[src/rtl/change_dispenser_if.sv]
// Request, hopper and status signals of the change dispenser.
// The slave modport is the dispenser; the master modport is the calculator/hopper side.
interface change_dispenser_if;
  logic [2:0] quarter_req;
  logic       dollar_req;
  logic       coin_sensed;
  logic       d_eject;
  logic       q_eject;
  logic       busy;
  logic       done;
  logic       jam;
  logic       overrun;
  logic [2:0] quarters_paid;
  logic       dollars_paid;
  logic [2:0] state_dbg;

  // Handshake: quarter_req/dollar_req are a one-cycle strobe with no ready;
  // they are taken only while busy is low, otherwise dropped and flagged by overrun.
  modport master (
    output quarter_req, dollar_req, coin_sensed,
    input  d_eject, q_eject, busy, done, jam, overrun,
    input  quarters_paid, dollars_paid, state_dbg
  );

  modport slave (
    input  quarter_req, dollar_req, coin_sensed,
    output d_eject, q_eject, busy, done, jam, overrun,
    output quarters_paid, dollars_paid, state_dbg
  );
endinterface

[src/rtl/change_dispenser.sv]
// Captures a change request and ejects the coins one by one, confirming each on the exit sensor.
// Optional jam timeout built when DISPENSE_TIMEOUT_EN is defined.
module change_dispenser #(
  parameter int PULSE_CYCLES   = 4,
  parameter int GAP_CYCLES     = 2,
  parameter int TIMEOUT_CYCLES = 1000
) (
  input  logic                 clk,
  input  logic                 reset,
  change_dispenser_if.slave    bus
);

  typedef enum logic [2:0] {
    IDLE       = 3'd0,
    EJECT      = 3'd1,
    WAIT_SENSE = 3'd2,
    GAP        = 3'd3,
    DONE       = 3'd4
`ifdef DISPENSE_TIMEOUT_EN
    , JAM      = 3'd5
`endif
  } state_t;

  localparam logic [15:0] PULSE_LAST = 16'(PULSE_CYCLES - 1);
  localparam logic [15:0] GAP_LAST   = 16'(GAP_CYCLES - 1);

  state_t      state, state_n;
  logic [15:0] cnt;
  logic        sensed_q;
  logic [2:0]  q_left;
  logic        d_left;
  logic [2:0]  quarters_paid_q;
  logic        dollars_paid_q;
  logic        overrun_q;
  logic        req_nz;
  logic        capture;
  logic        credit;

  assign req_nz = (bus.quarter_req != 3'd0) || bus.dollar_req;

`ifdef DISPENSE_TIMEOUT_EN
  localparam logic [15:0] TIMEOUT_LAST = 16'(TIMEOUT_CYCLES - 1);
  logic [15:0] tcnt;
  logic        timeout_hit;
  assign timeout_hit = (tcnt == TIMEOUT_LAST);
`else
  localparam int timeout_unused = TIMEOUT_CYCLES;
`endif

  always_comb begin
    state_n = state;
    capture = 1'b0;
    credit  = 1'b0;
    case (state)
      IDLE: begin
        if (req_nz) begin
          capture = 1'b1;
          state_n = EJECT;
        end
      end
      EJECT: begin
        // A sense in the last pulse cycle still counts for this coin.
        if (cnt == PULSE_LAST) begin
          if (sensed_q || bus.coin_sensed) begin
            credit  = 1'b1;
            state_n = GAP;
          end else begin
            state_n = WAIT_SENSE;
          end
        end
      end
      WAIT_SENSE: begin
        if (bus.coin_sensed) begin
          credit  = 1'b1;
          state_n = GAP;
        end
`ifdef DISPENSE_TIMEOUT_EN
        else if (timeout_hit) begin
          state_n = JAM;
        end
`endif
      end
      GAP: begin
        if (cnt == GAP_LAST) begin
          state_n = ((q_left != 3'd0) || d_left) ? EJECT : DONE;
        end
      end
      DONE: state_n = IDLE;
`ifdef DISPENSE_TIMEOUT_EN
      JAM:  state_n = JAM;
`endif
      default: state_n = IDLE;
    endcase
  end

  always_ff @(posedge clk) begin
    if (reset) begin
      state           <= IDLE;
      cnt             <= '0;
      sensed_q        <= 1'b0;
      q_left          <= '0;
      d_left          <= 1'b0;
      quarters_paid_q <= '0;
      dollars_paid_q  <= 1'b0;
      overrun_q       <= 1'b0;
    end else begin
      state <= state_n;
      cnt   <= (state_n != state) ? 16'd0 : cnt + 16'd1;
      // Sense latch lives only inside one EJECT episode.
      sensed_q <= (state == EJECT && state_n == EJECT) ? (sensed_q | bus.coin_sensed) : 1'b0;
      if (state != IDLE && req_nz) begin
        overrun_q <= 1'b1;
      end
      if (capture) begin
        q_left          <= bus.quarter_req;
        d_left          <= bus.dollar_req;
        quarters_paid_q <= '0;
        dollars_paid_q  <= 1'b0;
      end else if (credit) begin
        if (d_left) begin
          d_left         <= 1'b0;
          dollars_paid_q <= 1'b1;
        end else begin
          q_left          <= q_left - 3'd1;
          quarters_paid_q <= quarters_paid_q + 3'd1;
        end
      end
    end
  end

`ifdef DISPENSE_TIMEOUT_EN
  always_ff @(posedge clk) begin
    if (reset) begin
      tcnt <= '0;
    end else if (state_n == EJECT && state != EJECT) begin
      tcnt <= '0;
    end else if (state == EJECT || state == WAIT_SENSE) begin
      tcnt <= tcnt + 16'd1;
    end
  end
  assign bus.jam = (state == JAM);
`else
  assign bus.jam = 1'b0;
`endif

  assign bus.busy          = (state != IDLE);
  assign bus.done          = (state == DONE);
  assign bus.d_eject       = (state == EJECT) && d_left;
  assign bus.q_eject       = (state == EJECT) && !d_left;
  assign bus.overrun       = overrun_q;
  assign bus.quarters_paid = quarters_paid_q;
  assign bus.dollars_paid  = dollars_paid_q;
  assign bus.state_dbg     = state;

endmodule

[src/flat_wrapper.sv]
// flat-port wrapper written by rule: the top's interface ports become plain ports
module change_dispenser_flat 
#(
  parameter int PULSE_CYCLES   = 4,
  parameter int GAP_CYCLES     = 2,
  parameter int TIMEOUT_CYCLES = 1000
)
  (clk, reset, bus_quarter_req, bus_dollar_req, bus_coin_sensed, bus_d_eject, bus_q_eject, bus_busy, bus_done, bus_jam, bus_overrun, bus_quarters_paid, bus_dollars_paid, bus_state_dbg);
  change_dispenser_if bus_i ();
  input  logic clk;
  input  logic reset;
  input wire logic [$bits(bus_i.quarter_req)-1:0] bus_quarter_req;
  input wire logic [$bits(bus_i.dollar_req)-1:0] bus_dollar_req;
  input wire logic [$bits(bus_i.coin_sensed)-1:0] bus_coin_sensed;
  output wire logic [$bits(bus_i.d_eject)-1:0] bus_d_eject;
  output wire logic [$bits(bus_i.q_eject)-1:0] bus_q_eject;
  output wire logic [$bits(bus_i.busy)-1:0] bus_busy;
  output wire logic [$bits(bus_i.done)-1:0] bus_done;
  output wire logic [$bits(bus_i.jam)-1:0] bus_jam;
  output wire logic [$bits(bus_i.overrun)-1:0] bus_overrun;
  output wire logic [$bits(bus_i.quarters_paid)-1:0] bus_quarters_paid;
  output wire logic [$bits(bus_i.dollars_paid)-1:0] bus_dollars_paid;
  output wire logic [$bits(bus_i.state_dbg)-1:0] bus_state_dbg;
  assign bus_i.quarter_req = bus_quarter_req;
  assign bus_i.dollar_req = bus_dollar_req;
  assign bus_i.coin_sensed = bus_coin_sensed;
  assign bus_d_eject = bus_i.d_eject;
  assign bus_q_eject = bus_i.q_eject;
  assign bus_busy = bus_i.busy;
  assign bus_done = bus_i.done;
  assign bus_jam = bus_i.jam;
  assign bus_overrun = bus_i.overrun;
  assign bus_quarters_paid = bus_i.quarters_paid;
  assign bus_dollars_paid = bus_i.dollars_paid;
  assign bus_state_dbg = bus_i.state_dbg;
  change_dispenser #(.PULSE_CYCLES(PULSE_CYCLES), .GAP_CYCLES(GAP_CYCLES), .TIMEOUT_CYCLES(TIMEOUT_CYCLES)) u_core (.clk(clk), .reset(reset), .bus(bus_i));
endmodule
[config.mk]
export PLATFORM = asap7
export DESIGN_NAME = change_dispenser_flat
export DESIGN_NICKNAME = d
export VERILOG_FILES = /design/src/rtl/change_dispenser_if.sv /design/src/rtl/change_dispenser.sv /design/src/flat_wrapper.sv
export SDC_FILE = /design/constraint.sdc
export NUM_CORES = 1
export LEC_CHECK = 0
export BUFFER_PORTS_ARGS = -buffer_cell BUFx3_ASAP7_75t_R
export CAP_MARGIN = 20
export CORE_MARGIN = 1
export CORE_UTILIZATION = 58
export CORNER = WC
export DETAILED_ROUTE_END_ITERATION = 7
export GPL_TIMING_DRIVEN = 0
export HOLD_SLACK_MARGIN = 12.0
export PLACE_DENSITY = 0.9
export SLEW_MARGIN = 20
export SYNTH_ARGS = -nofsm -noshare
export SYNTH_HDL_FRONTEND = slang
export SYNTH_SLANG_ARGS = --single-unit
[constraint.sdc]
# times in ps, capacitances in fF
create_clock -name clk -period 610 [get_ports clk]
set_clock_uncertainty 15 [all_clocks]
set_input_delay 30.5 -clock clk [delete_from_list [all_inputs] [get_ports clk]]
set_output_delay 30.5 -clock clk [all_outputs]
set_load 2 [all_outputs]
; ---- Word-level counts from Yosys, hierarchy flattened
; Index checks and enable logic that the tools add are counted.
[op_classes]
n_addsub = 3
n_eq_ne = 9
mux = 18
n_bitwise = 3
reduce_logical = 19
[op_table]
columns = operator, n
row1 = $mux 3, 8
row2 = $add 16x1->16 const B, 1
row3 = $eq 16x1->1 const B, 1
row4 = $eq 16x2->1 const B, 1
row5 = $pmux 3 s4, 1
row6 = $reduce_bool 3->1, 3
row7 = $mux 1, 8
row8 = $eq 3x1->1 const B, 2
row9 = $eq 3x2->1 const B, 2
row10 = $reduce_and 2->1, 3
row11 = $reduce_or 2->1, 3
row12 = $logic_and 1x1->1, 4
row13 = $add 3x1->3 const B, 1
row14 = $eq 3x3->1 const B, 1
row15 = $logic_not 3->1, 1
row16 = $logic_or 1x1->1, 3
row17 = $ne 3x3->1, 1
row18 = $sub 3x1->3 const B, 1
row19 = $ne 2x2->1 const B, 1
row20 = $not 1->1, 2
row21 = $pmux 1 s2, 1
row22 = $reduce_bool 2->1, 1
row23 = $logic_not 1->1, 1
row24 = $or 1x1->1, 1
[totals]
register_bits = 29
in_bits = 7
wordCells = 60

; ---- Depth between registers and ports, before layout
; Gate-level depths: netlist of the first run.
[logic_depth]
word_depth = 9
depth_mapped = 7
depth_no_buf = 5

; ---- Worst setup path after synthesis of the first run
; No wires, ideal clock.
[synth_timing]
path_type = flip-flop to flip-flop
start = register u_core.cnt[1]
end = register u_core.cnt[15]
setup_time_ps = 27.5
arrival_ps = 446.6
required_ps = 567.5
setup_slack_ps = 120.8
stages_incl_launch_ff = 6
period_less_slack_ps = 489.2
cell_sequence = DFFHQNx1 > OR5x2 > OR5x2 > OR4x1 > XOR2x2 > AND2x4
[synth_via]
elab_chain_cells = 5
[synth_lines]
columns = item, line
row1 = "start, declared", change_dispenser.sv:28  ; logic [15:0] cnt;
row2 = "start signal, assigned", change_dispenser.sv:108  ; cnt <= (state_n != state) ? 16'd0 : cnt + 16'd1;
row3 = $eq 16x1->1 or $eq 16x2->1 (tied branches), "change_dispenser.sv:84, change_dispenser.sv:63"
row4 = "$mux 3, on equally long branches", "change_dispenser.sv:84, change_dispenser.sv:63"
row5 = $pmux 3 s4, change_dispenser.sv:54  ; case (state)
row6 = $ne 3x3->1, change_dispenser.sv:108
row7 = $reduce_or 2->1 (no line), --
; Several ways; a longest one is shown, not always the timed one.
; A chain may end at the register's enable or synchronous reset.

; ---- Worst setup path in the final report of the first run
; Same ends and word-level chain as after synthesis.

==> impl_results.md, run 1 <==
- Outcome: finished clean
- CP endpoint kind: register
- Worst slew pin tran: 120 ps
- XOR/XNOR Fraction of Synth Area: 3.56%
- Boundary pin count: 20
- Period Utilization, post-route: 84.5%
- CTS tree: built
- WL per Instance: 1.58 um
- Total Nets Final: 215
- Netlist Area Pre-Place: 22.5 um^2
- RSZ-0062 raised after global routing: false
- Simple-Gate Fraction of Synth Area: 35.2%
- Post-Syn Area per Cell: 0.126 um^2
- Core area: 36.6 um^2
- Seq/Total Area, Yosys: 37.5%
- Final setup violation count: 0
- Initial drt markers: 56
- Die W: 8.23 um
- # placed instances: 240
- WL M4: 43 um
- PostCTS Resize Cnt: 0
- Hold WS: 18.2 ps
- # rows: 22
- CTS sink cnt: 29
- Worst skew pair latency: 75 ps
- Cell Pwr Density: 3690 mW/mm^2
- Largest family of logic cells by synthesized area: simple AND/OR/NAND/NOR gates
- Critical path peak fanout: 7
- Adder-cell share of the synthesized area: 0%
- Post-synthesis compound-gate area fraction: 16.9%
- DRT antenna net count: 0
- Netlist cell types: 31
- M3 routed WL: 197 um
- Relative slew slack: 62.6%
- Synthesized instance count: 179
- WP data arrival: 558 ps
- Starting density of the core: 61.6%
- Synthesized Nets: 186
- # DRC: 0
- Layout area overhead: 17.7%
- Total CTS buffers: 5
- Placed inst area: 25.3 um^2
- Wire length on M2: 145 um
- Total Routing Usage GR: 7.91%
- Antenna diodes: 0
- Worst Setup Start Kind: register
- CP Cell Sequence: OR5x2 -> OR5x2 -> OR4x1 -> XOR2x2 -> AND2x4
- Largest stage delay, worst path: 121 ps
- Max-Cap Viols: 0
- I/O Buffers: 17
- Slowest CP cell: DFFHQNx1
- Fraction of layout cells with a size suffix above 1: 38.3%
- Pre-CTS setup slack: 98.8 ps
- Worst setup path category: register to register
- Die H: 8.23 um
- Post-route cell area: 26.5 um^2
- Worst-path clk slew: 42 ps
- Crit path buffers/inverters: 0
- CTS H-tree lvls: 2
- Vias/cell: 6.61
- Pins over their slew limit: 0
- Minimum clock period after layout: 515 ps
- Final HPWL DP: 302 um
- Flip-flop and latch count after synthesis: 29
- Non-Filler Instances: 253
- Largest net degree at the start of global routing: 11
- Top cell by count, worst path: OR5x2
- CTS max path bufs: 2
- Die area: 67.8 um^2
- Crit-path leading delay family: simple AND/OR/NAND/NOR gates
- WP data required: 652 ps
- Max rail drop VDD: 1.32 mV
- Final wirelength: 401 um
- Yosys warning total: 1
- Vias in the first global route: 1607
- Gpl congestion: 0.489
- GRT overflow: 0
- Fmax: 1940 MHz
- Final hold viol count: 0
- Pleak: 352 nW
- Router iterations before antenna repair: 2
- HP Class: primary input to register
- Final setup TNS: 0 ps
- Vias: 1672
- First-pass GRT wire length: 685 um
- Clock Root Buffer: BUFx2
- Min setup slack post-route: 94.6 ps
## worst min-delay path: stages
cell,delay [ps]
BUFx2,19
BUFx2,32
BUFx2,34
AOI21x1,14
## cell type report
class	count	area [um^2]
buffer	9	0.744
clock buffer	8	0.846
fill	205	10.1
inverter	17	0.744
multi-input combinational	123	12.5
sequential	29	8.46
tap	44	1.28
tie	1	0.0437
timing repair buffer	22	1.85
## sequential cells by signal, indices dropped and copies added (netlist names)
name                      cells
u_core.sensed_q               1
u_core.bus.state_dbg          3
u_core.bus.quarters_paid      3
u_core.bus.dollars_paid       1
u_core.d_left                 1
u_core.cnt                   16
u_core.q_left                 3
u_core.bus.overrun            1
## synth_stat cells
library cell | count | area share, %
OAI21x1 | 3 | 1.6
AOI21x1 | 5 | 2.6
OA211x2 | 2 | 1.0
TIELOx1 | 1 | 0.19
XNOR2x2 | 1 | 0.71
NOR2x1 | 4 | 1.6
OR3x1 | 5 | 1.9
BUFx2 | 7 | 2.3
AND2x4 | 1 | 0.65
NAND3x1 | 1 | 0.71
INVx1 | 17 | 3.3
AO221x1 | 1 | 0.65
AND2x2 | 19 | 7.4
OA22x2 | 1 | 0.65
AOI211x1 | 2 | 1.6
NAND2x1 | 12 | 4.7
BUFx3 | 1 | 0.39
BUFx6f | 1 | 0.65
DFFHQNx1 | 29 | 38
AND5x1 | 5 | 2.6
AO32x1 | 5 | 2.6
OR4x1 | 3 | 1.4
OR2x2 | 5 | 1.9
OR2x4 | 3 | 1.6
AND4x1 | 6 | 2.7
AND3x1 | 18 | 7.0
AO21x1 | 11 | 4.3
XOR2x2 | 4 | 2.8
OA21x2 | 3 | 1.4
AOI22x1 | 1 | 0.65
OR5x2 | 2 | 1.2
## where the power goes
group	switching, W	internal [W]	total, W
Clock	0.0000147	0.0000184	0.0000331
Combinational	0.00000811	0.00000897	0.0000173
Sequential	0.00000112	0.0000460	0.0000472
Total	0.0000239	0.0000734	0.0000977
## metrics by stage
stage / util (%) / total power, W
after floorplan: - / 0.0000624
after global placement: 69.2 / 0.0000653
after global routing: 72.5 / 0.000100
after detailed placement: 69.2 / 0.0000656
after CTS: 72.5 / 0.0000979
final: 72.5 / 0.0000977
## kinds of logic (layout without fill, tap and decap cells)
family                    after synthesis  in the layout
AOI/OAI and AO/OA                      34             34
other                                   1              1
and+or+nand+nor                        84             84
buffers and inverters                  26             56
DFF                                    29             29
xor gates and xnor gates                5              5
## repair_timing
action                    in CTS  in global routing
setup buffers                  0                  0
hold endpoints to repair       4                  0
hold buffers                   5                  0
## placed cells by master (no fill, tap or decap), types with 5 or more instances in the layout
cell and instances:
DFFHQNx1 29, AND2x2 19, AND3x1 18, BUFx2 18
BUFx3 18, INVx1 17, NAND2x1 12, AO21x1 11
AND4x1 6, AND5x1 5, OR2x2 5, OR3x1 5
AO32x1 5, AOI21x1 5
## worst paths after layout
path | start | endpoint | slack [ps] | cells past startpoint
setup / recovery | u_core.cnt[1] | u_core.cnt[15] | 95 | 5
hold / removal | reset | u_core.bus.state_dbg[1] | 18 | 4
setup reg to reg | u_core.cnt[1] | u_core.cnt[15] | 95 | 5
hold reg to reg | u_core.bus.quarters_paid[0] | u_core.bus.quarters_paid[0] | 63 | 1
## routing by layer
| metal | part of all wire [%] | vias up | global-route usage (%) |
|---|---|---|---|
| M5 | 3.7 | 0 | 3.41 |
| M7 | 0 | - | 0 |
| M6 | 0 | 0 | 0 |
| M2 | 36 | 870 | 16.4 |
| M3 | 49 | 99 | 16.0 |
| M4 | 11 | 22 | 2.89 |
| M1 | - | 681 | - |
Power figures use the tool's default switching activity.
==> run 2, diff against run 1 <==
--- a/config.mk
+++ b/config.mk
@@ -5,15 +5,16 @@
 export SDC_FILE = /design/constraint.sdc
 export NUM_CORES = 1
 export LEC_CHECK = 0
+export ABC_AREA = 1
 export BUFFER_PORTS_ARGS = -buffer_cell BUFx3_ASAP7_75t_R
 export CAP_MARGIN = 20
 export CORE_MARGIN = 1
-export CORE_UTILIZATION = 58
+export CORE_UTILIZATION = 54
 export CORNER = WC
 export DETAILED_ROUTE_END_ITERATION = 7
 export GPL_TIMING_DRIVEN = 0
 export HOLD_SLACK_MARGIN = 12.0
-export PLACE_DENSITY = 0.9
+export PLACE_DENSITY = 0.87
 export SLEW_MARGIN = 20
 export SYNTH_ARGS = -nofsm -noshare
 export SYNTH_HDL_FRONTEND = slang
==> constraint.sdc (replaced) <==
# times in ps, capacitances in fF
create_clock -name clk -period 410 [get_ports clk]
set_clock_uncertainty 15 [all_clocks]
set_input_delay 20.5 -clock clk [delete_from_list [all_inputs] [get_ports clk]]
set_output_delay 20.5 -clock clk [all_outputs]
set_load 2 [all_outputs]
==> impl_results.md, run 2 <==
- Hold Crit Start: bus_dollar_req
- Die H: 9.21 um
- Ys async rst share: 0%
- Final setup violation count: 1
- Router iterations before antenna repair: 2
- Hold Path End: u_core.d_left
- Post-synthesis compound-gate area fraction: 14.4%
- Worst setup path category: register to register
- CTS sink cnt: 29
- Largest net degree at the start of global routing: 11
- Vias: 1852
- CP endpoint kind: register
- Max-Cap Viols: 0
- # rows: 26
- Seq/Total Area, Yosys: 30.2%
- Synthesized instance count: 216
- Critical path peak fanout: 5
- Reg2reg setup slack: -0.1 ps
- R2r endpoint: u_core.cnt[11]
- Die area: 84.7 um^2
- Boundary pin count: 20
- Total CTS buffers: 5
- Simple-Gate Fraction of Synth Area: 40.8%
- Period Utilization, post-route: 100%
- Final wirelength: 432 um
- Leading cell type in the layout, fill and taps excluded: BUFx2
- I/O Buffers: 17
- Top cells by area, synth: DFFHQNx1 (30%), NAND2x1 (7.8%), AOI21x1 (6.7%)
- Worst slew pin tran: 103 ps
- Top_reg_cell synth: DFFHQNx1
- First-pass GRT wire length: 706 um
- Fraction of layout cells with a size suffix above 1: 45.1%
- CTS max path bufs: 2
- FF-to-FF Start: u_core.cnt[3]
- Pleak: 454 nW
- Gpl congestion: 0.539
- Total Nets Final: 290
- Pins over their slew limit: 0
- Die W: 9.21 um
- # DRC: 0
- XOR/XNOR Fraction of Synth Area: 6.29%
- Adder-cell share of the synthesized area: 0%
- Final HPWL DP: 300 um
- Net Sw Frac: 28.8%
- Yosys warning total: 1
- Total Routing Usage GR: 6.35%
- Synth top area share: 30.2%
- Clock share of power: 26.1%
- Final hold viol count: 0
- Cell Pwr Density: 3920 mW/mm^2
- DRT antenna net count: 0
- Worst Setup SP: u_core.cnt[3]
- Worst skew pair latency: 73 ps
- Core area: 50.0 um^2
- WL per Instance: 1.29 um
- Count leader, synth: INVx1
- Worst-path clk slew: 41 ps
- Starting density of the core: 56.0%
- NetSw: 0.0000401 W
- Placed inst area: 31.0 um^2
- Flip-flop and latch count after synthesis: 29
- Netlist Area Pre-Place: 28.0 um^2
- Max reg flops: 16
- Worst Hold Path Cells: 4
- Relative slew slack: 67.7%
- Netlist cell types: 25
- Vias/cell: 5.51
- Most common library cells after synthesis: INVx1 (36), DFFHQNx1 (29), NAND2x1 (25)
- Combinational group share of total power: 23.9%
- HP Class: primary input to register
- Cell taking the most area after synthesis: DFFHQNx1
- Vias in the first global route: 1707
- Max rail drop VDD: 1.06 mV
- Post-route cell area: 35.5 um^2
- Minimum clock period after layout: 410 ps
- Cells on worst reg2reg path: 8
- CTS tree: built
- WP data required: 447 ps
- Hold WS: 21.1 ps
- Initial drt markers: 11
- Layout area overhead: 26.7%
- Min setup slack post-route: -0.126 ps
- Most frequent cells in the layout: BUFx2 (43), INVx1 (34), DFFHQNx1 (29), NAND2x1 (24), BUFx3 (24)
- Post-Syn Area per Cell: 0.130 um^2
- GRT overflow: 0
- Synthesized Nets: 223
- RSZ-0062 raised after global routing: true
- Fmax: 2440 MHz
- Largest Register: u_core.cnt
- Int Pwr: 0.0000987 W
- Antenna diodes: 0
- Failing checks: setup timing
- Clock Root Buffer: BUFx2
- WP data arrival: 447 ps
- Worst Setup Start Kind: register
- Outcome: finished with violations
- Largest family of logic cells by synthesized area: simple AND/OR/NAND/NOR gates
- CTS H-tree lvls: 2
- Seq pwr share: 50.1%
run 2: cell count changes after synthesis, sizes merged, moves of 6 or more:
cell / delta
NAND3: +11
INV: +22
AND3: -13
OR2: -8
NAND2: +19
AND2: -11
AOI21: +11
AND4: -6
OAI21: +9
NOR2: +24
NOR3: +8
AO21: -8
run 2: power by group through the flow:
stage               clock network [W]  registers, W  logic (W)
floorplan                           0     0.0000727  0.0000245
global placement                    0     0.0000728  0.0000287
detailed placement                  0     0.0000729  0.0000288
CTS                         0.0000368     0.0000699  0.0000314
global route                0.0000386     0.0000698  0.0000349
finish                      0.0000363     0.0000697  0.0000332
run 2: worst max-delay path, stage by stage, from the launching register on:
cell and delay (ps):
DFFHQNx1 116, NAND2x2 41, INVx2 21, NAND3x1 29, OAI21x1 27, NAND3x1 43
NAND2x2 35, BUFx6f 44, NOR2x2 15
run 2: cells by family (layout without fill, tap and decap cells):
kind of cell / after synthesis / count (layout)
AOI/OAI and AO/OA: 36 / 36
xor gates and xnor gates: 11 / 11
buffers and inverters: 43 / 111
DFF: 29 / 29
other: 1 / 1
and+or+nand+nor: 96 / 96
run 2: cell type report:
cell class	count	area [um^2]
clock buffers	8	0.583
tie cells	1	0.0437
well taps	52	1.52
flip-flops and latches	29	8.46
fillers	251	14.5
repair buffers	60	5.02
plain buffers	4	0.481
multi-input cells	143	17.6
inverters	39	1.85
run 2: worst max-delay path by stage:
stage                           endpoint  slack, ps  depth (start not counted)
after global routing      u_core.cnt[12]        -13                          9
final                     u_core.cnt[11]       -0.1                          8
after detailed placement  u_core.cnt[15]        -35                          8
after CTS                 u_core.cnt[15]       0.05                          8
after floorplan           u_core.cnt[15]         -8                          8
after global placement     u_core.cnt[4]        -33                          8
run 2: stage by stage:
stage | worst slack (ps) | utilization (%) | TNS [ps] | total power [W] | instances
after floorplan | -7.62 | - | -38.5 | 0.0000972 | 216
after global placement | -33.2 | 62.0 | -340 | 0.000101 | 285
after detailed placement | -35.2 | 62.0 | -369 | 0.000102 | 285
after CTS | 0.0470 | 67.3 | 0 | 0.000138 | 319
after global routing | -13.1 | 71.0 | -177 | 0.000143 | 336
final | -0.126 | 71.0 | -0.126 | 0.000139 | 336
run 2: per-layer routing:
layer | routed length [um] | up-vias | track usage [%]
M1 | - | 796 | -
M2 | 173 | 992 | 14.0
M3 | 230 | 54 | 13.0
M4 | 23 | 10 | 2.33
M5 | 5 | 0 | 1.29
M6 | 0 | 0 | 0
M7 | 0 | - | 0
run 2: timing repair:
item                                   CTS  global route
endpoints found under the hold margin    8             0
gates cloned                             0             1
hold buffers                             7             0
setup endpoints to repair               16            19
setup buffers                           19            17
pin swaps                                3            20
resized for setup                        1            13
==> run 3, diff against run 2 <==
--- a/config.mk
+++ b/config.mk
@@ -9,12 +9,13 @@
 export BUFFER_PORTS_ARGS = -buffer_cell BUFx3_ASAP7_75t_R
 export CAP_MARGIN = 20
 export CORE_MARGIN = 1
-export CORE_UTILIZATION = 54
+export CORE_UTILIZATION = 40
 export CORNER = WC
 export DETAILED_ROUTE_END_ITERATION = 7
 export GPL_TIMING_DRIVEN = 0
 export HOLD_SLACK_MARGIN = 12.0
-export PLACE_DENSITY = 0.87
+export PLACE_DENSITY = 0.71
+export SKIP_CTS_REPAIR_TIMING = 1
 export SLEW_MARGIN = 20
 export SYNTH_ARGS = -nofsm -noshare
 export SYNTH_HDL_FRONTEND = slang
==> impl_results.md, run 3 (same netlist as run 2, synthesis figures left out) <==
- Min setup slack post-route: -28.3 ps
- Largest net degree at the start of global routing: 11
- Max-Cap Viols: 0
- Boundary pin count: 20
- Gpl congestion: 0.514
- Largest stage delay, worst path: 112 ps
- Worst slew pin tran: 103 ps
- Final wirelength: 428 um
- Vias: 1833
- RSZ-0062 raised after global routing: true
- Clock Root Buffer: BUFx2
- Critical path peak fanout: 5
- Antenna diodes: 0
- # placed instances: 293
- Final setup TNS: -282 ps
- Max rail drop VDD: 1.10 mV
- Fill cell count: 355
- Largest Register: u_core.cnt
- DRT antenna net count: 0
- Outcome: finished with violations
- # rows: 30
- Worst skew pair latency: 75 ps
- R2r endpoint: u_core.cnt[12]
- Hold WS: 25.3 ps
- CP Cell Sequence: NOR2x2 -> BUFx6f -> NAND2x2 -> NOR2x2 -> NAND3x2 -> NOR2x2 -> NAND2x1 -> XOR2x2 -> NOR2x1
- Die H: 10.4 um
- Total Nets Final: 286
- CTS sink cnt: 29
- Pins over their slew limit: 0
- Total power: 0.000142 W
- Vias in the first global route: 1609
- Fraction of layout cells with a size suffix above 1: 42.1%
- GRT overflow: 0
- Die area: 108 um^2
- WL per Instance: 1.26 um
- Placed inst area: 31.3 um^2
- CTS tree: built
- CP endpoint kind: register
- Slowest CP cell: DFFHQNx1
- Top cell by count, worst path: NOR2x2
- Failing checks: setup timing
- Minimum clock period after layout: 438 ps
- Router iterations before antenna repair: 3
- I/O Buffers: 17
- Total Routing Usage GR: 4.78%
- Total CTS buffers: 5
- Reg2reg setup slack: -28 ps
- Post-route cell area: 35.2 um^2
- Cell Pwr Density: 4040 mW/mm^2
- Worst-path clk slew: 46 ps
- Final hold viol count: 0
- Period Utilization, post-route: 107%
- Worst setup path category: register to register
- Worst Setup Start Kind: register
- HP Class: primary input to register
- Starting density of the core: 41.6%
- Initial drt markers: 49
- Hold Path End: u_core.sensed_q
- Die W: 10.4 um
- Final setup violation count: 22
- Non-Filler Instances: 340
- # DRC: 0
- Fmax: 2280 MHz
- Relative slew slack: 67.8%
- Cells on worst reg2reg path: 9
- Hold Crit Start: reset
- Pleak: 446 nW
- Core area: 67.4 um^2
- Worst Hold Path Cells: 5
- WP data required: 449 ps
- Max reg flops: 16
- FF-to-FF Start: u_core.cnt[0]
- First-pass GRT wire length: 679 um
- Vias/cell: 5.39
- WP data arrival: 478 ps
- Layout area overhead: 25.6%
- Most frequent cells in the layout: BUFx2 (37), INVx1 (35), DFFHQNx1 (29), NAND2x1 (25), BUFx3 (23)
- CTS max path bufs: 2
- CTS H-tree lvls: 2
- Leading cell type in the layout, fill and taps excluded: BUFx2
- Final HPWL DP: 304 um
run 3: where the power goes:
part           internal, W  switching, W  leakage [nW]
combinational    0.0000158     0.0000174           363
sequential       0.0000682    0.00000178          75.0
clock            0.0000158     0.0000228          8.60
run 3: metal layers:
| layer | global-route usage [%] | up-vias | wire (um) |
|---|---|---|---|
| M1 | - | 788 | - |
| M5 | 1.12 | 0 | 5 |
| M4 | 1.71 | 11 | 20 |
| M2 | 11.3 | 989 | 191 |
| M3 | 9.14 | 45 | 210 |
| M7 | 0 | - | 0 |
| M6 | 0 | 0 | 0 |
run 3: per-stage QoR:
stage,utilization (%),worst slack (ps)
floorplan,-,-7.62
global placement,46.4,-38.5
detailed placement,46.4,-38.7
CTS,47.4,-48.1
global route,52.3,-44.2
finish,52.3,-28.3
run 3: cell type report:
type | instances | area [um^2] | share of cell area [%]
Buffer | 4 | 0.481 | 1.37
Clock buffer | 7 | 0.554 | 1.57
Clock inverter | 1 | 0.0729 | 0.207
Inverter | 39 | 1.84 | 5.22
Multi-Input combinational cell | 143 | 17.2 | 48.9
Sequential cell | 29 | 8.46 | 24.0
Tap cell | 60 | 1.75 | 4.97
Tie cell | 1 | 0.0437 | 0.124
Timing Repair Buffer | 56 | 4.78 | 13.6
run 3: worst max-delay path by stage:
stage	from	end	slack, ps	depth (start not counted)
finish	u_core.cnt[0]	u_core.cnt[12]	-28	9
global route	u_core.cnt[0]	u_core.cnt[12]	-44	9
CTS	u_core.bus.state_dbg[2]	u_core.cnt[4]	-48	8
detailed placement	u_core.bus.state_dbg[2]	u_core.cnt[4]	-39	8
global placement	u_core.bus.state_dbg[2]	u_core.cnt[9]	-38	8
floorplan	u_core.bus.state_dbg[2]	u_core.cnt[15]	-8	8
run 3: critical path, delay by kind of cell, from the launching register on:
kind | cells | cell delay [ps]
xor gates and xnor gates | 1 | 44
buffers and inverters | 1 | 36
and+or+nand+nor | 7 | 207
DFF | 1 | 112
